This design was run with modified .lib files in place of the original ASAP7 PDK's. Gate delays, capacitances and power were changed (see the excerpt below), so these are not the results of the original ASAP7. The PDK's .lef, .gds and wire RC files are unchanged.

### src/rtl/dice_turn_ctrl.sv
// Turn controller for two-player Pig: drives the roller enable, captures fresh rolls,
// keeps turn and banked totals, handles hold/bust and declares the winner.
module dice_turn_ctrl #(
    parameter int TARGET  = 50,
    parameter int SCORE_W = 7
) (
    input  logic               clk,
    input  logic               rst_n,
    input  logic [2:0]         roll_num,
    input  logic               roll_choose,
    input  logic               hold_btn,
    input  logic               new_game,
    output logic               roll_enable,
    output logic               cur_player,
    output logic [SCORE_W-1:0] turn_total,
    output logic [SCORE_W-1:0] score0,
    output logic [SCORE_W-1:0] score1,
    output logic [2:0]         last_roll,
    output logic               busted,
    output logic               game_over,
    output logic               winner
);

    typedef enum logic [1:0] {ARM, SPIN, APPLY, WIN} state_t;

    localparam logic [SCORE_W-1:0] TARGET_W = SCORE_W'(TARGET);

    state_t               state_reg, state_next;
    logic                 hold_prev_reg;
    logic                 hold_edge;
    logic                 cur_player_reg, cur_player_next;
    logic [SCORE_W-1:0]   turn_total_reg, turn_total_next;
    logic [2:0]           last_roll_reg, last_roll_next;
    logic                 busted_reg, busted_next;
    logic                 winner_reg, winner_next;
    logic                 bank_en;
    logic                 clear_all;
    logic [SCORE_W-1:0]   bank_val;
    logic [1:0][SCORE_W-1:0] score_q;
    logic [SCORE_W-1:0]   cur_score;
    logic [SCORE_W-1:0]   arm_sum;
    logic [SCORE_W-1:0]   apply_tt;
    logic [SCORE_W-1:0]   apply_sum;

    assign hold_edge = hold_btn & ~hold_prev_reg;
    assign cur_score = score_q[cur_player_reg];
    assign arm_sum   = cur_score + turn_total_reg;
    assign apply_tt  = turn_total_reg + SCORE_W'(last_roll_reg);
    assign apply_sum = cur_score + apply_tt;

    // State and turn bookkeeping registers
    always_ff @(posedge clk or negedge rst_n) begin
        if (!rst_n) begin
            state_reg      <= ARM;
            hold_prev_reg  <= 1'b0;
            cur_player_reg <= 1'b0;
            turn_total_reg <= '0;
            last_roll_reg  <= '0;
            busted_reg     <= 1'b0;
            winner_reg     <= 1'b0;
        end else begin
            state_reg      <= state_next;
            hold_prev_reg  <= hold_btn;
            cur_player_reg <= cur_player_next;
            turn_total_reg <= turn_total_next;
            last_roll_reg  <= last_roll_next;
            busted_reg     <= busted_next;
            winner_reg     <= winner_next;
        end
    end

    // One banked-score register per player; only the active player's bank lands
    for (genvar gi = 0; gi < 2; gi++) begin : g_score
        logic [SCORE_W-1:0] score_reg;

        always_ff @(posedge clk or negedge rst_n) begin
            if (!rst_n) begin
                score_reg <= '0;
            end else if (clear_all) begin
                score_reg <= '0;
            end else if (bank_en && (cur_player_reg == 1'(gi))) begin
                score_reg <= bank_val;
            end
        end

        assign score_q[gi] = score_reg;
    end

    // Next-state and datapath updates
    always_comb begin
        state_next      = state_reg;
        cur_player_next = cur_player_reg;
        turn_total_next = turn_total_reg;
        last_roll_next  = last_roll_reg;
        busted_next     = 1'b0;
        winner_next     = winner_reg;
        bank_en         = 1'b0;
        bank_val        = arm_sum;
        clear_all       = 1'b0;

        if (new_game) begin
            state_next      = ARM;
            cur_player_next = 1'b0;
            turn_total_next = '0;
            last_roll_next  = '0;
            winner_next     = 1'b0;
            clear_all       = 1'b1;
        end else begin
            unique case (state_reg)
                ARM: begin
                    // A high roll_choose here is the roller's held value, never a new roll
                    if (hold_edge && (turn_total_reg != '0)) begin
                        bank_en         = 1'b1;
                        bank_val        = arm_sum;
                        turn_total_next = '0;
                        if (arm_sum >= TARGET_W) begin
                            state_next  = WIN;
                            winner_next = cur_player_reg;
                        end else begin
                            cur_player_next = ~cur_player_reg;
                        end
                    end else if (!roll_choose) begin
                        state_next = SPIN;
                    end
                end
                SPIN: begin
                    if (roll_choose) begin
                        last_roll_next = roll_num;
                        state_next     = APPLY;
                    end
                end
                APPLY: begin
                    state_next = ARM;
                    if (last_roll_reg == 3'd1) begin
                        turn_total_next = '0;
                        cur_player_next = ~cur_player_reg;
                        busted_next     = 1'b1;
                    end else if ((last_roll_reg >= 3'd2) && (last_roll_reg <= 3'd6)) begin
                        if (apply_sum >= TARGET_W) begin
                            bank_en         = 1'b1;
                            bank_val        = apply_sum;
                            turn_total_next = '0;
                            winner_next     = cur_player_reg;
                            state_next      = WIN;
                        end else begin
                            turn_total_next = apply_tt;
                        end
                    end
                end
                WIN: begin
                    state_next = WIN;
                end
                default: begin
                    state_next = ARM;
                end
            endcase
        end
    end

    // Outputs
    always_comb begin
        roll_enable = (state_reg == ARM) || (state_reg == SPIN);
        game_over   = (state_reg == WIN);
        cur_player  = cur_player_reg;
        turn_total  = turn_total_reg;
        score0      = score_q[0];
        score1      = score_q[1];
        last_roll   = last_roll_reg;
        busted      = busted_reg;
        winner      = winner_reg;
    end

endmodule

### config.mk
export PLATFORM = asap7
export DESIGN_NAME = dice_turn_ctrl
export DESIGN_NICKNAME = d
export VERILOG_FILES = /design/src/rtl/dice_turn_ctrl.sv
export SDC_FILE = /design/constraint.sdc
export NUM_CORES = 1
export LEC_CHECK = 0
export BUFFER_PORTS_ARGS = -buffer_cell BUFx3_ASAP7_75t_R
export CAP_MARGIN = 20
export CELL_PAD_IN_SITES_DETAIL_PLACEMENT = 2
export CELL_PAD_IN_SITES_GLOBAL_PLACEMENT = 2
export CORE_MARGIN = 1
export CORE_UTILIZATION = 37
export CORNER = TC
export CTS_CLUSTER_SIZE = 28
export DETAILED_ROUTE_END_ITERATION = 8
export PLACE_DENSITY = 0.88
export SLEW_MARGIN = 20
export SYNTH_ARGS = -nofsm -noshare
export SYNTH_HDL_FRONTEND = slang
export SYNTH_SLANG_ARGS = --single-unit
export TC_NLDM_LIB_FILES = /design/modified/asap7sc7p5t_AO_RVT_TT_nldm_211120.lib /design/modified/asap7sc7p5t_INVBUF_RVT_TT_nldm_220122.lib /design/modified/asap7sc7p5t_OA_RVT_TT_nldm_211120.lib /design/modified/asap7sc7p5t_SIMPLE_RVT_TT_nldm_211120.lib /design/modified/asap7sc7p5t_SEQ_RVT_TT_nldm_220123.lib
export TNS_END_PERCENT = 5
### constraint.sdc
# times in ps, capacitances in fF
create_clock -name clk -period 470 [get_ports clk]
set_input_delay 47 -clock clk [delete_from_list [all_inputs] [get_ports clk]]
set_output_delay 47 -clock clk [all_outputs]
set_load 10 [all_outputs]
### asap7_excerpts/config.mk
# Excerpt of asap7/config.mk
# The design's config.mk overrides what is set with ?=.
export DONT_USE_CELLS          = *x1p*_ASAP7* *xp*_ASAP7*
export DONT_USE_CELLS          += SDF* ICG*
export PLACE_DENSITY ?= 0.60
export MIN_ROUTING_LAYER       ?= M2
export MIN_CLK_ROUTING_LAYER   ?= M4
export MAX_ROUTING_LAYER       ?= M7
### asap7_excerpts/tech.lef
# Excerpt of asap7/lef/asap7_tech_1x_201209.lef
LAYER M1
  TYPE ROUTING ;
  DIRECTION VERTICAL ;
  PITCH 0.036 ;
  WIDTH 0.018 ;
END M1
LAYER M2
  TYPE ROUTING ;
  DIRECTION HORIZONTAL ;
  WIDTH 0.018 ;
  PITCH 0.045 0.036 ;
END M2
LAYER M3
  TYPE ROUTING ;
  DIRECTION VERTICAL ;
  PITCH 0.036 ;
  WIDTH 0.018 ;
END M3
LAYER M4
  TYPE ROUTING ;
  DIRECTION HORIZONTAL ;
  PITCH 0.048 ;
  WIDTH 0.024 ;
END M4
LAYER M5
  TYPE ROUTING ;
  DIRECTION VERTICAL ;
  PITCH 0.048 ;
  WIDTH 0.024 ;
END M5
LAYER M6
  TYPE ROUTING ;
  DIRECTION HORIZONTAL ;
  PITCH 0.064 ;
  WIDTH 0.032 ;
END M6
LAYER M7
  TYPE ROUTING ;
  DIRECTION VERTICAL ;
  PITCH 0.064 ;
  WIDTH 0.032 ;
  TYPE ROUTING ;
  DIRECTION VERTICAL ;
END M7
# Excerpt of asap7/lef/asap7sc7p5t_28_R_1x_220121a.lef
SITE asap7sc7p5t
  CLASS CORE ;
  SIZE 0.054 BY 0.270 ;
END asap7sc7p5t
### asap7_excerpts/setRC.tcl
# Excerpt of asap7/setRC.tcl
# kohm/um and fF/um, for estimates until the routed wires are extracted.
set_layer_rc -layer M2 -resistance 4.62311E-02 -capacitance 1.84542E-01
set_layer_rc -layer M3 -resistance 3.63251E-02 -capacitance 1.53955E-01
set_layer_rc -layer M4 -resistance 2.03083E-02 -capacitance 1.89434E-01
set_layer_rc -layer M5 -resistance 1.93005E-02 -capacitance 1.71593E-01
set_layer_rc -layer M6 -resistance 1.18619E-02 -capacitance 1.76146E-01
set_layer_rc -layer M7 -resistance 1.25311E-02 -capacitance 1.47030E-01
set_wire_rc -signal -resistance 3.23151E-02 -capacitance 1.73323E-01
set_wire_rc -clock -resistance 5.13971E-02 -capacitance 1.44549E-01
### asap7_excerpts/modified/cells.lib
/* Modified .lib (not the original ASAP7 values) */
/* Excerpt of the modified library that the flow read. Cells: for some kinds of gate, the type with
   the most instances after synthesis of the first run. Some cells of the worst setup path after
   layout of the first run are included. Some of that path's arcs have their delay table, with only
   the index points near the path's slews and loads. Of an arc's conditions, only those that set its
   delay on the path are kept. The other tables are samples, cut to their first index points. Units
   and nominal conditions, the same in each file, are given once. Other cells, attributes and tables
   are omitted. */
/* /design/modified/asap7sc7p5t_AO_RVT_TT_nldm_211120.lib (modified) */
library (asap7sc7p5t_AO_RVT_TT_nldm_211120) {
  delay_model : table_lookup;
  capacitive_load_unit (1,ff);
  leakage_power_unit : "1pW";
  time_unit : "1ps";
  voltage_unit : "1V";
  input_threshold_pct_fall : 50;
  input_threshold_pct_rise : 50;
  nom_voltage : 0.7;
  output_threshold_pct_fall : 50;
  output_threshold_pct_rise : 50;
  slew_lower_threshold_pct_fall : 10;
  slew_lower_threshold_pct_rise : 10;
  slew_upper_threshold_pct_fall : 90;
  slew_upper_threshold_pct_rise : 90;
  lu_table_template (delay_template_7x7_x1) {
    variable_1 : input_net_transition;
    variable_2 : total_output_net_capacitance;
  }
  cell (AO21x1_ASAP7_75t_R) {
    area : 0.08748;
    leakage_power () {
      value : 111.626;
    }
    pin (Y) {
      direction : output;
      function : "(A1 * A2) + (B)";
      max_capacitance : 46.08;
      timing () {
        related_pin : "A1";
        timing_sense : positive_unate;
        timing_type : combinational;
        cell_fall (delay_template_7x7_x1) {
          index_1 ("20, 40, 80, 160");
          index_2 ("1.44, 2.88");
          values ( \
            "16.7489, 19.9648", \
            "20.1621, 23.4217", \
            "24.8216, 28.1352", \
            "31.3703, 34.8036" \
          );
        }
      }
    }
    pin (A1) {
      direction : input;
      capacitance : 0.745074;
      rise_capacitance : 0.745074;
      fall_capacitance : 0.733622;
    }
    pin (A2) {
      direction : input;
      capacitance : 0.763827;
      rise_capacitance : 0.763827;
      fall_capacitance : 0.763277;
    }
    pin (B) {
      direction : input;
      capacitance : 0.764788;
      rise_capacitance : 0.756443;
      fall_capacitance : 0.764788;
    }
  }
}
/* /design/modified/asap7sc7p5t_INVBUF_RVT_TT_nldm_220122.lib (modified) */
library (asap7sc7p5t_INVBUF_RVT_TT_nldm_211120) {
  lu_table_template (delay_template_7x7_x1) {
    variable_1 : input_net_transition;
    variable_2 : total_output_net_capacitance;
  }
  power_lut_template (power_template_7x7_x1) {
    variable_1 : input_transition_time;
    variable_2 : total_output_net_capacitance;
  }
  cell (BUFx2_ASAP7_75t_R) {
    area : 0.0729;
    leakage_power () {
      value : 159.618;
    }
    pin (Y) {
      direction : output;
      function : "A";
      max_capacitance : 92.16;
      timing () {
        related_pin : "A";
        timing_sense : positive_unate;
        timing_type : combinational;
        cell_rise (delay_template_7x7_x1) {
          index_1 ("5, 10");
          index_2 ("1.44, 2.88");
          values ( \
            "11.9974, 14.3463", \
            "13.2567, 15.5563" \
          );
        }
      }
    }
    pin (A) {
      direction : input;
      capacitance : 0.518251;
      rise_capacitance : 0.518251;
      fall_capacitance : 0.518203;
    }
  }
  cell (INVx1_ASAP7_75t_R) {
    area : 0.04374;
    leakage_power () {
      value : 69.0644;
    }
    pin (Y) {
      direction : output;
      function : "!A";
      max_capacitance : 46.08;
      internal_power () {
        related_pin : "A";
        rise_power (power_template_7x7_x1) {
          index_1 ("5, 10, 20");
          index_2 ("0.72, 1.44");
          values ( \
            "0.0838874, 0.0860823", \
            "0.0802035, 0.0822742", \
            "0.0789118, 0.0802208" \
          );
        }
      }
    }
    pin (A) {
      direction : input;
      capacitance : 0.570334;
      rise_capacitance : 0.570334;
      fall_capacitance : 0.570075;
    }
  }
  cell (INVx2_ASAP7_75t_R) {
    area : 0.05832;
    pin (Y) {
      direction : output;
      function : "!A";
      max_capacitance : 92.16;
      timing () {
        related_pin : "A";
        timing_sense : negative_unate;
        timing_type : combinational;
        cell_fall (delay_template_7x7_x1) {
          index_1 ("20, 40, 80, 160");
          index_2 ("2.88, 5.76, 11.52");
          values ( \
            "12.4583, 17.3824, 26.3319", \
            "16.5837, 23.2622, 33.3726", \
            "21.9899, 31.3349, 44.8992", \
            "28.9318, 41.6718, 60.2757" \
          );
        }
      }
    }
    pin (A) {
      direction : input;
      capacitance : 1.09739;
      rise_capacitance : 1.09739;
      fall_capacitance : 1.09628;
    }
  }
}
/* /design/modified/asap7sc7p5t_OA_RVT_TT_nldm_211120.lib (modified) */
library (asap7sc7p5t_OA_RVT_TT_nldm_211120) {
  lu_table_template (delay_template_7x7_x1) {
    variable_1 : input_net_transition;
    variable_2 : total_output_net_capacitance;
  }
  cell (OA211x2_ASAP7_75t_R) {
    area : 0.11664;
    leakage_power () {
      value : 207.564;
    }
    pin (Y) {
      direction : output;
      function : "(A1 * B * C) + (A2 * B * C)";
      max_capacitance : 92.16;
    }
    pin (A1) {
      direction : input;
      capacitance : 0.492973;
      rise_capacitance : 0.487954;
      fall_capacitance : 0.492973;
    }
    pin (A2) {
      direction : input;
      capacitance : 0.522077;
      rise_capacitance : 0.521818;
      fall_capacitance : 0.522077;
    }
    pin (B) {
      direction : input;
      capacitance : 0.39775;
      rise_capacitance : 0.39775;
      fall_capacitance : 0.391424;
    }
    pin (C) {
      direction : input;
      capacitance : 0.408499;
      rise_capacitance : 0.408499;
      fall_capacitance : 0.399815;
    }
  }
  cell (OA21x2_ASAP7_75t_R) {
    area : 0.10206;
    pin (Y) {
      direction : output;
      function : "(A1 * B) + (A2 * B)";
      max_capacitance : 92.16;
      timing () {
        related_pin : "B";
        timing_sense : positive_unate;
        timing_type : combinational;
        when : "(A1 * !A2)";
        cell_rise (delay_template_7x7_x1) {
          index_1 ("5, 10, 20");
          index_2 ("1.44, 2.88, 5.76");
          values ( \
            "17.6522, 20.6311, 25.7983", \
            "18.5843, 21.5619, 26.7402", \
            "20.4382, 23.411, 28.58" \
          );
        }
      }
    }
    pin (A1) {
      direction : input;
      capacitance : 0.560231;
      rise_capacitance : 0.552616;
      fall_capacitance : 0.560231;
    }
    pin (A2) {
      direction : input;
      capacitance : 0.59074;
      rise_capacitance : 0.589763;
      fall_capacitance : 0.59074;
    }
    pin (B) {
      direction : input;
      capacitance : 0.578381;
      rise_capacitance : 0.578381;
      fall_capacitance : 0.570762;
    }
  }
}
/* /design/modified/asap7sc7p5t_SIMPLE_RVT_TT_nldm_211120.lib (modified) */
library (asap7sc7p5t_SIMPLE_RVT_TT_nldm_211120) {
  lu_table_template (delay_template_7x7_x1) {
    variable_1 : input_net_transition;
    variable_2 : total_output_net_capacitance;
  }
  power_lut_template (power_template_7x7_x1) {
    variable_1 : input_transition_time;
    variable_2 : total_output_net_capacitance;
  }
  cell (AND2x2_ASAP7_75t_R) {
    area : 0.08748;
    leakage_power () {
      value : 163.267;
    }
    pin (Y) {
      direction : output;
      function : "(A * B)";
      max_capacitance : 92.16;
    }
    pin (A) {
      direction : input;
      capacitance : 0.546158;
      rise_capacitance : 0.546158;
      fall_capacitance : 0.531216;
    }
    pin (B) {
      direction : input;
      capacitance : 0.594744;
      rise_capacitance : 0.594408;
      fall_capacitance : 0.594744;
    }
  }
  cell (AND3x1_ASAP7_75t_R) {
    area : 0.08748;
    pin (Y) {
      direction : output;
      function : "(A * B * C)";
      max_capacitance : 46.08;
      timing () {
        related_pin : "A";
        timing_sense : positive_unate;
        timing_type : combinational;
        cell_rise (delay_template_7x7_x1) {
          index_1 ("10, 20, 40");
          index_2 ("0.72, 1.44, 2.88");
          values ( \
            "19.0232, 22.1635, 27.4069", \
            "21.3734, 24.4235, 29.7184", \
            "25.3692, 28.5108, 33.8729" \
          );
        }
      }
    }
    pin (A) {
      direction : input;
      capacitance : 0.666423;
      rise_capacitance : 0.665685;
      fall_capacitance : 0.666423;
    }
    pin (B) {
      direction : input;
      capacitance : 0.624907;
      rise_capacitance : 0.624907;
      fall_capacitance : 0.611444;
    }
    pin (C) {
      direction : input;
      capacitance : 0.624088;
      rise_capacitance : 0.624088;
      fall_capacitance : 0.609383;
    }
  }
  cell (FAx1_ASAP7_75t_R) {
    area : 0.20412;
    leakage_power () {
      value : 260.992;
    }
    pin (CON) {
      direction : output;
      function : "(!A * !B) + (!A * !CI) + (!B * !CI)";
      max_capacitance : 46.08;
      internal_power () {
        related_pin : "CI";
        when : "(!A * B)";
        rise_power (power_template_7x7_x1) {
          index_1 ("5, 10, 20");
          index_2 ("0.72, 1.44");
          values ( \
            "0.145355, 0.145919", \
            "0.144327, 0.144823", \
            "0.141189, 0.142696" \
          );
        }
      }
    }
    pin (SN) {
      direction : output;
      function : "(A * B * !CI) + (A * !B * CI) + (!A * B * CI) + (!A * !B * !CI)";
      max_capacitance : 46.08;
      timing () {
        related_pin : "B";
        timing_sense : non_unate;
        timing_type : combinational;
        cell_rise (delay_template_7x7_x1) {
          index_1 ("10, 20, 40");
          index_2 ("1.44, 2.88, 5.76");
          values ( \
            "27.6216, 42.4705, 71.793", \
            "29.4457, 44.3404, 73.7656", \
            "32.9921, 47.8519, 77.2572" \
          );
        }
      }
    }
    pin (A) {
      direction : input;
      capacitance : 1.95485;
      rise_capacitance : 1.95092;
      fall_capacitance : 1.95485;
    }
    pin (B) {
      direction : input;
      capacitance : 2.13648;
      rise_capacitance : 2.13557;
      fall_capacitance : 2.13648;
    }
    pin (CI) {
      direction : input;
      capacitance : 1.59907;
      rise_capacitance : 1.59676;
      fall_capacitance : 1.59907;
    }
  }
  cell (NAND2x1_ASAP7_75t_R) {
    area : 0.08748;
    leakage_power () {
      value : 92.1479;
    }
    pin (Y) {
      direction : output;
      function : "(!A) + (!B)";
      max_capacitance : 46.08;
      timing () {
        related_pin : "A";
        timing_sense : negative_unate;
        timing_type : combinational;
        cell_rise (delay_template_7x7_x1) {
          index_1 ("5, 10");
          index_2 ("0.72, 1.44");
          values ( \
            "5.29232, 6.80406", \
            "6.16717, 7.72854" \
          );
        }
      }
    }
    pin (A) {
      direction : input;
      capacitance : 0.891165;
      rise_capacitance : 0.891165;
      fall_capacitance : 0.858574;
    }
    pin (B) {
      direction : input;
      capacitance : 0.891298;
      rise_capacitance : 0.889959;
      fall_capacitance : 0.891298;
    }
  }
  cell (NOR2x1_ASAP7_75t_R) {
    area : 0.08748;
    leakage_power () {
      value : 72.2153;
    }
    pin (Y) {
      direction : output;
      function : "(!A * !B)";
      max_capacitance : 46.08;
      timing () {
        related_pin : "B";
        timing_sense : negative_unate;
        timing_type : combinational;
        cell_rise (delay_template_7x7_x1) {
          index_1 ("10, 20");
          index_2 ("0.72, 1.44, 2.88");
          values ( \
            "5.53667, 7.25576, 10.4723", \
            "6.9984, 9.02036, 12.3251" \
          );
        }
      }
    }
    pin (A) {
      direction : input;
      capacitance : 1.00136;
      rise_capacitance : 0.963743;
      fall_capacitance : 1.00136;
    }
    pin (B) {
      direction : input;
      capacitance : 1.01718;
      rise_capacitance : 1.01718;
      fall_capacitance : 1.01471;
    }
  }
  cell (OR2x2_ASAP7_75t_R) {
    area : 0.08748;
    leakage_power () {
      value : 189.234;
    }
    pin (Y) {
      direction : output;
      function : "(A) + (B)";
      max_capacitance : 92.16;
      timing () {
        related_pin : "B";
        timing_sense : positive_unate;
        timing_type : combinational;
        cell_fall (delay_template_7x7_x1) {
          index_1 ("10, 20, 40");
          index_2 ("1.44, 2.88");
          values ( \
            "18.074, 20.6419", \
            "20.4913, 23.0596", \
            "24.9496, 27.5564" \
          );
        }
      }
    }
    pin (A) {
      direction : input;
      capacitance : 0.46618;
      rise_capacitance : 0.455821;
      fall_capacitance : 0.46618;
    }
    pin (B) {
      direction : input;
      capacitance : 0.479103;
      rise_capacitance : 0.479103;
      fall_capacitance : 0.477994;
    }
  }
  cell (TIEHIx1_ASAP7_75t_R) {
    area : 0.04374;
    leakage_power () {
      value : 0.903138;
    }
    pin (H) {
      direction : output;
      function : "1";
    }
  }
  cell (XNOR2x2_ASAP7_75t_R) {
    area : 0.16038;
    leakage_power () {
      value : 224.71;
    }
    pin (Y) {
      direction : output;
      function : "(A * B) + (!A * !B)";
      max_capacitance : 92.16;
      timing () {
        related_pin : "A";
        timing_sense : positive_unate;
        timing_type : combinational;
        when : "B";
        cell_rise (delay_template_7x7_x1) {
          index_1 ("5, 10");
          index_2 ("1.44, 2.88, 5.76");
          values ( \
            "17.6518, 20.6308, 25.7467", \
            "18.5825, 21.5612, 26.6781" \
          );
        }
      }
    }
    pin (A) {
      direction : input;
      capacitance : 0.982382;
      rise_capacitance : 0.978077;
      fall_capacitance : 0.982382;
    }
    pin (B) {
      direction : input;
      capacitance : 0.949751;
      rise_capacitance : 0.949751;
      fall_capacitance : 0.844128;
    }
  }
}
/* /design/modified/asap7sc7p5t_SEQ_RVT_TT_nldm_220123.lib (modified) */
library (asap7sc7p5t_SEQ_RVT_TT_nldm_220123) {
  lu_table_template (delay_template_7x7) {
    variable_1 : input_net_transition;
    variable_2 : total_output_net_capacitance;
  }
  power_lut_template (passive_power_template_7x1) {
    variable_1 : input_transition_time;
  }
  cell (DFFASRHQNx1_ASAP7_75t_R) {
    area : 0.37908;
    leakage_power () {
      value : 392.435;
    }
    pin (QN) {
      direction : output;
      function : "IQN";
      max_capacitance : 46.08;
      timing () {
        related_pin : "CLK";
        timing_sense : non_unate;
        timing_type : rising_edge;
        cell_rise (delay_template_7x7) {
          index_1 ("20, 40, 80");
          index_2 ("5.76, 11.52");
          values ( \
            "59.7799, 77.0322", \
            "63.7403, 80.9755", \
            "69.351, 86.5987" \
          );
        }
      }
    }
    pin (CLK) {
      direction : input;
      capacitance : 0.606398;
      rise_capacitance : 0.606398;
      fall_capacitance : 0.604036;
      internal_power () {
        when : "(!D * !RESETN * !SETN * !QN)";
        rise_power (passive_power_template_7x1) {
          index_1 ("5, 10, 20");
          values ( \
            "0.240313, 0.237697, 0.233305" \
          );
        }
      }
    }
    pin (D) {
      direction : input;
      capacitance : 0.735799;
      rise_capacitance : 0.735799;
      fall_capacitance : 0.731969;
    }
    pin (RESETN) {
      direction : input;
      capacitance : 0.969125;
      rise_capacitance : 0.969125;
      fall_capacitance : 0.965894;
    }
    pin (SETN) {
      direction : input;
      capacitance : 1.41408;
      rise_capacitance : 1.41118;
      fall_capacitance : 1.41408;
    }
    ff (IQN,IQNN) {
      clear : "!SETN";
      clocked_on : "CLK";
      next_state : "!D";
      preset : "!RESETN";
    }
  }
}
The following results are with the modified .lib, not the original.
The excerpt's cells in the synthesized netlist of the first run.
Cells by type: INVx1 (count 47, area of all instances 2.056 µm²); DFFASRHQNx1 (count 30, area of all instances 11.372 µm²); AO21x1 (count 18, area of all instances 1.575 µm²); NAND2x1 (count 18, area of all instances 1.575 µm²); NOR2x1 (count 12, area of all instances 1.050 µm²); FAx1 (count 11, area of all instances 2.245 µm²); AND2x2 (count 10, area of all instances 0.875 µm²); OA211x2 (count 9, area of all instances 1.050 µm²); AND3x1 (count 9, area of all instances 0.787 µm²); OA21x2 (count 7, area of all instances 0.714 µm²); OR2x2 (count 7, area of all instances 0.612 µm²); BUFx2 (count 7, area of all instances 0.510 µm²); XNOR2x2 (count 4, area of all instances 0.642 µm²); INVx2 (count 4, area of all instances 0.233 µm²); TIEHIx1 (count 1, area of all instances 0.044 µm²); other types (16) (count 49, area of all instances 6.036 µm²); total (count 243, area of all instances 31.376 µm²).

Slew, load and delay along the final worst setup path of the first run. Extracted parasitics: loads include the wires, and delays are computed at the effective capacitance, not at the whole load.

Path type: register to register. Launch clock arrival: 36.3 ps.

Arcs: DFFASRHQNx1 (timing arc CLK -> QN, edge in and out rise -> rise, input wire delay 0.0 ps, slew at the input 25.3 ps, load 10.31 fF, arc delay 73.8 ps); INVx2 (timing arc A -> Y, edge in and out rise -> fall, input wire delay 0.9 ps, slew at the input 75.7 ps, load 7.64 fF, arc delay 34.5 ps); AO21x1 (timing arc A1 -> Y, edge in and out fall -> fall, input wire delay 0.6 ps, slew at the input 42.5 ps, load 2.47 fF, arc delay 22.6 ps); OR2x2 (timing arc B -> Y, edge in and out fall -> fall, input wire delay 0.4 ps, slew at the input 13.8 ps, load 2.36 fF, arc delay 20.5 ps); FAx1 (timing arc B -> CON, edge in and out fall -> rise, input wire delay 0.2 ps, slew at the input 11.4 ps, load 0.68 fF, arc delay 12.9 ps); INVx1 (timing arc A -> Y, edge in and out rise -> fall, input wire delay 0.0 ps, slew at the input 21.1 ps, load 2.22 fF, arc delay 15.7 ps); FAx1 (timing arc B -> CON, edge in and out fall -> rise, input wire delay 0.1 ps, slew at the input 19.1 ps, load 2.37 fF, arc delay 22.0 ps); FAx1 (timing arc B -> CON, edge in and out rise -> fall, input wire delay 0.3 ps, slew at the input 35.8 ps, load 2.18 fF, arc delay 19.8 ps); FAx1 (timing arc B -> CON, edge in and out fall -> rise, input wire delay 0.1 ps, slew at the input 24.6 ps, load 0.64 fF, arc delay 15.0 ps); INVx1 (timing arc A -> Y, edge in and out rise -> fall, input wire delay 0.0 ps, slew at the input 21.4 ps, load 2.24 fF, arc delay 15.8 ps); FAx1 (timing arc B -> SN, edge in and out fall -> rise, input wire delay 0.2 ps, slew at the input 19.3 ps, load 1.86 fF, arc delay 33.5 ps); AND3x1 (timing arc A -> Y, edge in and out rise -> rise, input wire delay 0.1 ps, slew at the input 38.4 ps, load 1.32 fF, arc delay 27.6 ps); NOR2x1 (timing arc A -> Y, edge in and out rise -> fall, input wire delay 0.2 ps, slew at the input 15.2 ps, load 3.81 fF, arc delay 12.5 ps); AO21x1 (timing arc A2 -> Y, edge in and out fall -> fall, input wire delay 0.7 ps, slew at the input 19.0 ps, load 0.69 fF, arc delay 13.9 ps); OA211x2 (timing arc A2 -> Y, edge in and out fall -> fall, input wire delay 0.1 ps, slew at the input 6.2 ps, load 1.08 fF, arc delay 25.0 ps); NOR2x1 (timing arc B -> Y, edge in and out fall -> rise, input wire delay 0.1 ps, slew at the input 11.8 ps, load 1.37 fF, arc delay 7.4 ps); OA21x2 (timing arc B -> Y, edge in and out rise -> rise, input wire delay 0.1 ps, slew at the input 9.7 ps, load 0.92 fF, arc delay 17.4 ps).

Arrival time: 430.2 ps. Data required time: 494.4 ps. Path slack: 64.2 ps.

The following results are with the modified .lib, not the original.
==> flow_metrics.tcl, run 1 <==
set metrics [dict create \
    final_cell_mix "INVx1 (47), BUFx3 (37), DFFASRHQNx1 (30), TIEHIx1 (30)" \
    drt_iter0_drc 41 \
    power.share.sequential_pct 19.4 \
    synthFlopType "DFFASRHQNx1" \
    whs_ps 9.20 \
    holdCritStartpoint "hold_btn" \
    path_clk_slew_ps 25 \
    avgSynthCellArea_sq_um 0.129 \
    power.density_mw_per_mm2 14500 \
    synthToLayoutAreaGrowth_pct 21.6 \
    clock_path_buffers 2 \
    final_core_util_pct 46.6 \
    ir_worst_vdd_v 0.00264 \
    power_switching_share_pct 60.0 \
    status "finished clean" \
    place_congestion 0.557 \
    die_w_um 11.2 \
    setup.worst_path.start "cur_player" \
    fin_setup_tns_ps 0 \
    yosysWarnings 1 \
    dr_total_vias 2357 \
    total_switching_power_uw 331 \
    grt_pass1_wl_um 1230 \
    start_kind "flip-flop" \
    cts_buffers 5 \
    ys_ff_latch 30 \
    place_hpwl_um 608 \
    wl_m2_um 278 \
    ctsResizeCount 0 \
    cts_setup_buffers 0 \
    critPathMaxStageDelay_ps 74 \
    cp_top_family "adder cells" \
    holdCritPathClass "in -> reg" \
    n_antenna_cell 0 \
    ys_types 31 \
    timing.fmax_ghz 2.46 \
    routedWlPerCell_um 2.01 \
    viasPerCell 6.30 \
    intPower_uw 220 \
    drt_wl_total_um 753 \
    post-route-period-util_pct 86.3 \
    crit_slowest_cell "DFFASRHQNx1" \
    worstPathArrival_ps 430 \
    pin_count 37 \
    drtAntennaViolNets 0 \
    drive_gt1_share_pct 31.5 \
    rrSetupSlack_ps 64 \
    grt_max_degree 31 \
    coreArea_sq_um 81.8 \
    dieArea_sq_um 126 \
    end_kind "flip-flop" \
    hold_viol 0 \
    num-fill-cells 564 \
    fin_worst_skew_ps 3.74 \
    r2r_start "cur_player" \
    nets 327 \
    cp_data_required_time_ps 494 \
    worst_pin_slew_ps 88.6 \
    clkSinkCount 30 \
    row_count 33 \
    grtUsageTotal_pct 7.82 \
    p_comb_share_pct 68.9 \
    clkLatencyLatePin_ps 36 \
    seq_area_frac_synth_pct 36.2 \
    cap_violations 0 \
    route.m4.wl_um 48 \
    maxSlewHeadroom_pct 72.3 \
    io_buffers 36 \
    p_leak_uw 0.0337 \
    ys_top_cells_by_area "DFFASRHQNx1 (36%), FAx1 (7.2%), INVx1 (6.6%)" \
    dr.pass1.iters 3 \
    setup_viol 0 \
    synth_area_sq_um 31.4 \
    synth-async-reset-ratio_pct 100 \
    yosysTopAreaCell "DFFASRHQNx1" \
    initial_core_util_pct 38.4 \
    period_needed_ps 406 \
    p_clk_share_pct 11.6 \
    crit_top_cell "FAx1" \
    final_common_cell "INVx1" \
    power_uw 551 \
    cts_tree "built" \
    crit_buf_inv 3 \
    die_h_um 11.2 \
    ctsHoldBuffers 0 \
    slew_violations 0 \
    h-tree-depth 2 \
    drcViolationCount 0 \
    grt_pass1_vias 2427 \
    synth_top_area_share_pct 36.2 \
    cts-root-buf "BUFx2" \
    wl_m3_um 404 \
    synthCells 243 \
    crit_type "reg -> reg" \
    rsz0062_at_grt "no" \
    gr-total-overflow 0 \
    crit_fanout 11 \
    top_layer_used "M5" \
    path_cells "INVx2 > AO21x1 > OR2x2 > FAx1 > INVx1 > FAx1 > FAx1 > FAx1 > INVx1 > FAx1 > AND3x1 > NOR2x1 > AO21x1 > OA211x2 > NOR2x1 > OA21x2" \
]
power by group through the flow:
stage / Sequential [uW] / Combinational, uW / Clock (uW)
floorplan: 98.4 / 328 / 0
CTS: 108 / 383 / 64.1
finish: 107 / 380 / 64.0
global placement: 108 / 376 / 0
detailed placement: 109 / 381 / 0
global route: 109 / 402 / 66.7
final timing paths:
check                           cells after the start            end
worst max register to register                     16   state_reg[1]
worst max-delay path                               16   state_reg[1]
max in group asynchronous                           1  turn_total[4]
worst min-delay path                                1  hold_prev_reg
min in group asynchronous                           1   state_reg[0]
worst min register to register                      1      score1[5]
cells by family after synthesis:
kind of cell | count (synthesis) | synth area share, %
and+or+nand+nor | 69 | 19.7
AOI/OAI and AO/OA | 60 | 20.7
buffers and inverters | 59 | 9.39
DFF | 30 | 36.2
adders and majority gates | 13 | 7.99
xor gates and xnor gates | 11 | 5.81
other | 1 | 0.139
metal layers:
metal / up-vias / global-route usage, %
M7: - / 0
M6: 0 / 0
M5: 0 / 2.11
M4: 22 / 1.78
M3: 101 / 17.2
M2: 1371 / 16.7
M1: 863 / -
worst reg2reg max path, stage by stage, from the launching register on:
cell and delay [ps]:
DFFASRHQNx1 74, INVx2 35, AO21x1 23, OR2x2 21, FAx1 13, INVx1 16, FAx1 22, FAx1 20
FAx1 15, INVx1 16, FAx1 34, AND3x1 28, NOR2x1 13, AO21x1 15, OA211x2 25, NOR2x1 7
OA21x2 18
synth_stat cells, drive strengths merged, types with 3 or more instances:
| cell type | number |
|---|---|
| INV | 51 |
| OAI22 | 3 |
| XOR2 | 4 |
| DFFASRHQN | 30 |
| NAND2 | 18 |
| OR3 | 7 |
| AND3 | 9 |
| FA | 11 |
| OA211 | 9 |
| AND4 | 3 |
| OAI21 | 5 |
| AO32 | 11 |
| AND2 | 11 |
| BUF | 8 |
| XNOR2 | 7 |
| AO21 | 23 |
| NOR2 | 12 |
| OR2 | 7 |
| OA21 | 7 |
area by class of cell:
type / count / area [sq um] / share of cell area [%]
tap: 66 / 1.92 / 5.04
inverter: 51 / 2.29 / 6.00
multi-input combinational: 153 / 17.0 / 44.6
timing repair buffer: 37 / 3.24 / 8.48
sequential: 30 / 11.4 / 29.8
tie: 30 / 1.31 / 3.44
clock buffer: 7 / 1.01 / 2.64
metrics by stage:
stage	cells	cell area (sq um)	worst slack, ps
after global routing	374	38.2	41.2
final	374	38.2	64.2
after detailed placement	367	37.1	67.5
after CTS	374	38.2	59.3
after floorplan	272	32.6	57.8
after global placement	367	37.1	68.8
(Power assumes the default switching activity.)
==> run 2: changes to the inputs <==
--- a/config.mk
+++ b/config.mk
@@ -14,6 +14,7 @@
 export CORNER = TC
 export CTS_CLUSTER_SIZE = 28
 export DETAILED_ROUTE_END_ITERATION = 8
+export GPL_TIMING_DRIVEN = 0
 export PLACE_DENSITY = 0.88
 export SLEW_MARGIN = 20
 export SYNTH_ARGS = -nofsm -noshare
The following results are with the modified .lib, not the original.
==> run 2 against run 1 <==
Non-clock buffer count up 6. Flip-flop and latch count unchanged. Global-route usage down 0.28 points. Register-to-register slack better by 9.8 ps. Count of clock-buffer cells in the layout down 1. Largest power group unchanged.
==> flow_metrics.tcl, run 2 (synthesis gave the netlist of run 1 again) <==
set metrics [dict create \
    status "finished clean" \
    dieArea_sq_um 126 \
    synthToLayoutAreaGrowth_pct 22.4 \
    final_common_cell "INVx1" \
    final_core_util_pct 46.9 \
    regArea_sq_um 11.4 \
    grt_max_degree 31 \
    power.density_mw_per_mm2 14200 \
    cts_buffers 5 \
    drive_gt1_share_pct 33.0 \
    dr.pass1.iters 2 \
    end_kind "flip-flop" \
    drt_iter0_drc 44 \
    ff2ff_path_depth 17 \
    cts_tree "built" \
    ctsHoldBuffers 0 \
    pin_count 37 \
    final_cell_mix "INVx1 (47), BUFx3 (35), DFFASRHQNx1 (30), TIEHIx1 (30)" \
    drt_wl_total_um 734 \
    grt_pass1_wl_um 1190 \
    power_uw 544 \
    routedWlPerCell_um 1.93 \
    timing.fmax_ghz 2.52 \
    io_buffers 35 \
    fin_area_sq_um 38.4 \
    worstSetupEndpoint "score0[6]" \
    period_needed_ps 396 \
    p_leak_uw 0.0339 \
    fin_setup_tns_ps 0 \
    rsz0062_at_grt "no" \
    crit_fanout 7 \
    initial_core_util_pct 38.4 \
    die_w_um 11.2 \
    fin_worst_skew_ps 4.90 \
    clock_path_buffers 2 \
    cp_data_required_time_ps 496 \
    setup.worst_path.start "turn_total[1]" \
    place_hpwl_um 597 \
    nets 333 \
    n_antenna_cell 0 \
    row_count 33 \
    placed_area_sq_um 37.6 \
    rrSetupSlack_ps 74 \
    crit_type "reg -> reg" \
    drcViolationCount 0 \
    cts_setup_buffers 0 \
    ctsResizeCount 0 \
    r2r_start "turn_total[1]" \
    grt_pass1_vias 2444 \
    drtAntennaViolNets 0 \
    die_h_um 11.2 \
    dr_total_vias 2387 \
    h-tree-depth 2 \
    viasPerCell 6.27 \
    cts-root-buf "BUFx2" \
    slew_violations 0 \
    start_kind "flip-flop" \
    post-route-period-util_pct 84.3 \
    num-fill-cells 575 \
    clkLatencyLatePin_ps 38 \
    cap_violations 0 \
    maxSlewHeadroom_pct 73.7 \
    clkSinkCount 30 \
    worst_pin_slew_ps 84.0 \
    ir_worst_vdd_v 0.00268 \
    r2r-end "score0[6]" \
    setup_viol 0 \
    place_congestion 0.543 \
    holdCritPathClass "in -> reg" \
    whs_ps 8.11 \
    gr-total-overflow 0 \
    hold_viol 0 \
    multi_input_area_sq_um 17.0 \
    path_clk_slew_ps 26 \
    coreArea_sq_um 81.8 \
    worstPathArrival_ps 422 \
    grtUsageTotal_pct 7.54 \
]
## run 2: area by class of cell
class	count	area share (%)
buffer	8	1.71
clock buffer	6	1.48
clock inverter	2	0.494
inverter	51	5.96
multi-input combinational	153	44.3
sequential	30	29.6
tap	66	5.01
tie	30	3.42
timing repair buffer	35	7.98
## run 2: power breakdown
group	internal [uW]	switching, uW	total (uW)
sequential	75.9	21.6	97.5
clock	17.4	34.5	51.9
combinational	117	277	394
## run 2: how the worst min path moves through the flow
stage | start | end | cells after the start
global route | hold_btn | hold_prev_reg | 1
finish | hold_btn | hold_prev_reg | 1
floorplan | rst_n | busted | 0
CTS | hold_btn | hold_prev_reg | 1
global placement | score1[5] | score1[5] | 1
detailed placement | score0[5] | score0[5] | 1
## run 2: stage by stage
step           std cells  worst slack (ps)
4_1_cts              381              72.5
3_5_place_dp         373              77.4
5_1_grt              381              54.0
2_1_floorplan        272              57.8
3_3_place_gp         373              81.4
6_report             381              74.0
## run 2: routing by layer
layer	routed length, um	global-route usage (%)	vias up
M1	-	-	875
M2	280	15.7	1393
M3	396	16.8	96
M4	35	1.23	23
M5	22	2.65	0
M6	0	0	0
M7	0	0	-
## run 2: worst max-delay path, cell delays in order, from the launching register on
cell and delay [ps]:
DFFASRHQNx1 59, INVx1 26, FAx1 12, INVx1 14
FAx1 30, INVx1 17, FAx1 14, INVx1 14
FAx1 17, INVx1 15, FAx1 14, XOR2x2 25
XNOR2x1 18, OR3x1 32, AO21x2 23, AO21x2 23
INVx2 12, OA21x2 17
==> run 3: changes to the inputs <==
==> constraint.sdc (replaced) <==
# times in ps, capacitances in fF
create_clock -name clk -period 400 [get_ports clk]
set_input_delay 40 -clock clk [delete_from_list [all_inputs] [get_ports clk]]
set_output_delay 40 -clock clk [all_outputs]
set_load 10 [all_outputs]
The following results are with the modified .lib, not the original.
==> run 3 against run 2 <==
Sequential power up 15%. Non-clock buffer count up 5. Fmax up 4.2%. Via count up 0.54%. Clock skew down 0.78 ps. Combinational power up 20%. Cell area up 1.9%. Clock power up 45%. Worst setup slack worse by 54 ps. Critical path type unchanged. Largest power group unchanged.
==> flow_metrics.tcl, run 3 (synthesis gave the netlist of run 1 again) <==
set metrics [dict create \
    status "finished clean" \
    final_common_cell "INVx1" \
    total_switching_power_uw 393 \
    intPower_uw 268 \
    hold_viol 0 \
    post-place-cells 373 \
    final_cell_mix "INVx1 (45), BUFx3 (40), DFFASRHQNx1 (30), TIEHIx1 (30)" \
    dr.pass1.iters 4 \
    maxSlewHeadroom_pct 74.1 \
    slew_violations 0 \
    period_needed_ps 380 \
    ir_worst_vdd_v 0.00352 \
    routedWlPerCell_um 1.95 \
    cap_violations 0 \
    nets 338 \
    die_w_um 11.2 \
    power.share.sequential_pct 17.0 \
    grt_pass1_wl_um 1200 \
    n_antenna_cell 0 \
    fin_worst_skew_ps 4.11 \
    grt_pass1_vias 2413 \
    grtUsageTotal_pct 7.61 \
    crit_fanout 7 \
    synthToLayoutAreaGrowth_pct 24.7 \
    clkSinkCount 30 \
    pin_count 37 \
    grt_max_degree 31 \
    p_clk_share_pct 11.4 \
    die_h_um 11.2 \
    cts-root-buf "BUFx2" \
    path_clk_slew_ps 26 \
    viasPerCell 6.23 \
    gr-total-overflow 0 \
    end_kind "flip-flop" \
    place_hpwl_um 600 \
    dieArea_sq_um 126 \
    power.density_mw_per_mm2 16900 \
    timing.fmax_ghz 2.63 \
    start_kind "flip-flop" \
    num-fill-cells 558 \
    post-route-period-util_pct 95.0 \
    fin_cells 385 \
    p_comb_share_pct 71.7 \
    dr_total_vias 2400 \
    placed_area_sq_um 37.7 \
    initial_core_util_pct 38.4 \
    p_leak_uw 0.0356 \
    setup_viol 0 \
    drive_gt1_share_pct 34.8 \
    cts_buffers 5 \
    setup.worst_path.start "turn_total[0]" \
    row_count 33 \
    cp_data_required_time_ps 425 \
    h-tree-depth 2 \
    power_switching_share_pct 59.4 \
    io_buffers 35 \
    cts_tree "built" \
    worst_pin_slew_ps 82.9 \
    drt_iter0_drc 59 \
    worstPathArrival_ps 405 \
    coreArea_sq_um 81.8 \
    holdCritPathClass "in -> async" \
    drcViolationCount 0 \
    drtAntennaViolNets 0 \
    place_congestion 0.540 \
    clkLatencyLatePin_ps 37 \
    crit_type "reg -> reg" \
    drt_wl_total_um 752 \
    r2r_start "turn_total[0]" \
    clock_path_buffers 2 \
    fin_area_sq_um 39.1 \
]
==> run 3: changes by cell type in the layout (fill, tap and decap cells not counted) <==
cell / change
BUFx24: +1
BUFx3: +5
INVx1: -2
INVx2: +2
INVx3: -1
INVx6: -1
OR3x1: -1
OR3x2: +1
==> run 3: path summary, 6_finish.rpt <==
path                                  to  slack [ps]  cells after the start
max reg2reg                    score0[6]          20                     18
min                               winner          13                      1
min in group clk           hold_prev_reg          14                      2
min reg2reg                    score0[5]          45                      1
max                            score0[6]          20                     18
max in group asynchronous  turn_total[5]         363                      1
==> run 3: final cells by class <==
type,count,area (sq um),share of cell area [%]
repair buffers,40,3.48,8.91
flip-flops and latches,30,11.4,29.1
clock buffers,7,1.01,2.57
well taps,66,1.92,4.92
tie cells,30,1.31,3.35
inverters,51,2.32,5.93
plain buffers,8,0.671,1.71
multi-input cells,153,17.0,43.5
==> run 3: per-stage QoR <==
step	setup TNS, ps	hold WS (ps)	setup WS (ps)	power [uW]	utilization, %
global route	-0.153	12.0	-0.153	688	47.8
CTS	0	1.89	3.90	659	47.3
floorplan	0	25.0	10.6	502	-
global placement	0	43.8	19.5	576	46.0
detailed placement	0	44.0	8.46	582	46.0
finish	0	13.4	19.9	661	47.8
==> run 3: worst max-delay path, stage by stage, from the launching register on <==
cell and delay, ps:
DFFASRHQNx1 41, BUFx2 21, NOR2x1 10, FAx1 10
INVx1 15, FAx1 25, INVx1 17, FAx1 15
INVx1 14, FAx1 17, INVx1 16, FAx1 14
XOR2x2 25, XNOR2x1 18, OR3x2 33, AO21x2 22
AO21x2 23, INVx2 12, OA21x2 18
==> run 3: routing by layer <==
layer	vias up	track usage (%)	share of wire (%)	wire, um
M7	-	0	0	0
M4	27	1.74	5.5	41
M2	1381	15.5	37	279
M5	0	2.41	3.1	23
M1	885	-	-	-
M3	107	17.1	54	407
M6	0	0	0	0
==> run 3: repair_timing <==
item | in CTS | in global routing
gates resized for setup | 0 | 2
endpoints found under the hold margin | 0 | 1
setup buffers | 0 | 4
hold buffers | 0 | 1
endpoints found under the setup margin | 0 | 11
==> run 3: power groups by stage <==
stage	logic, uW	clock network, uW	registers, uW
after floorplan	386	0	116
after global placement	459	0	116
after detailed placement	465	0	117
after CTS	467	76.1	115
after global routing	495	79.2	114
final	474	75.2	112
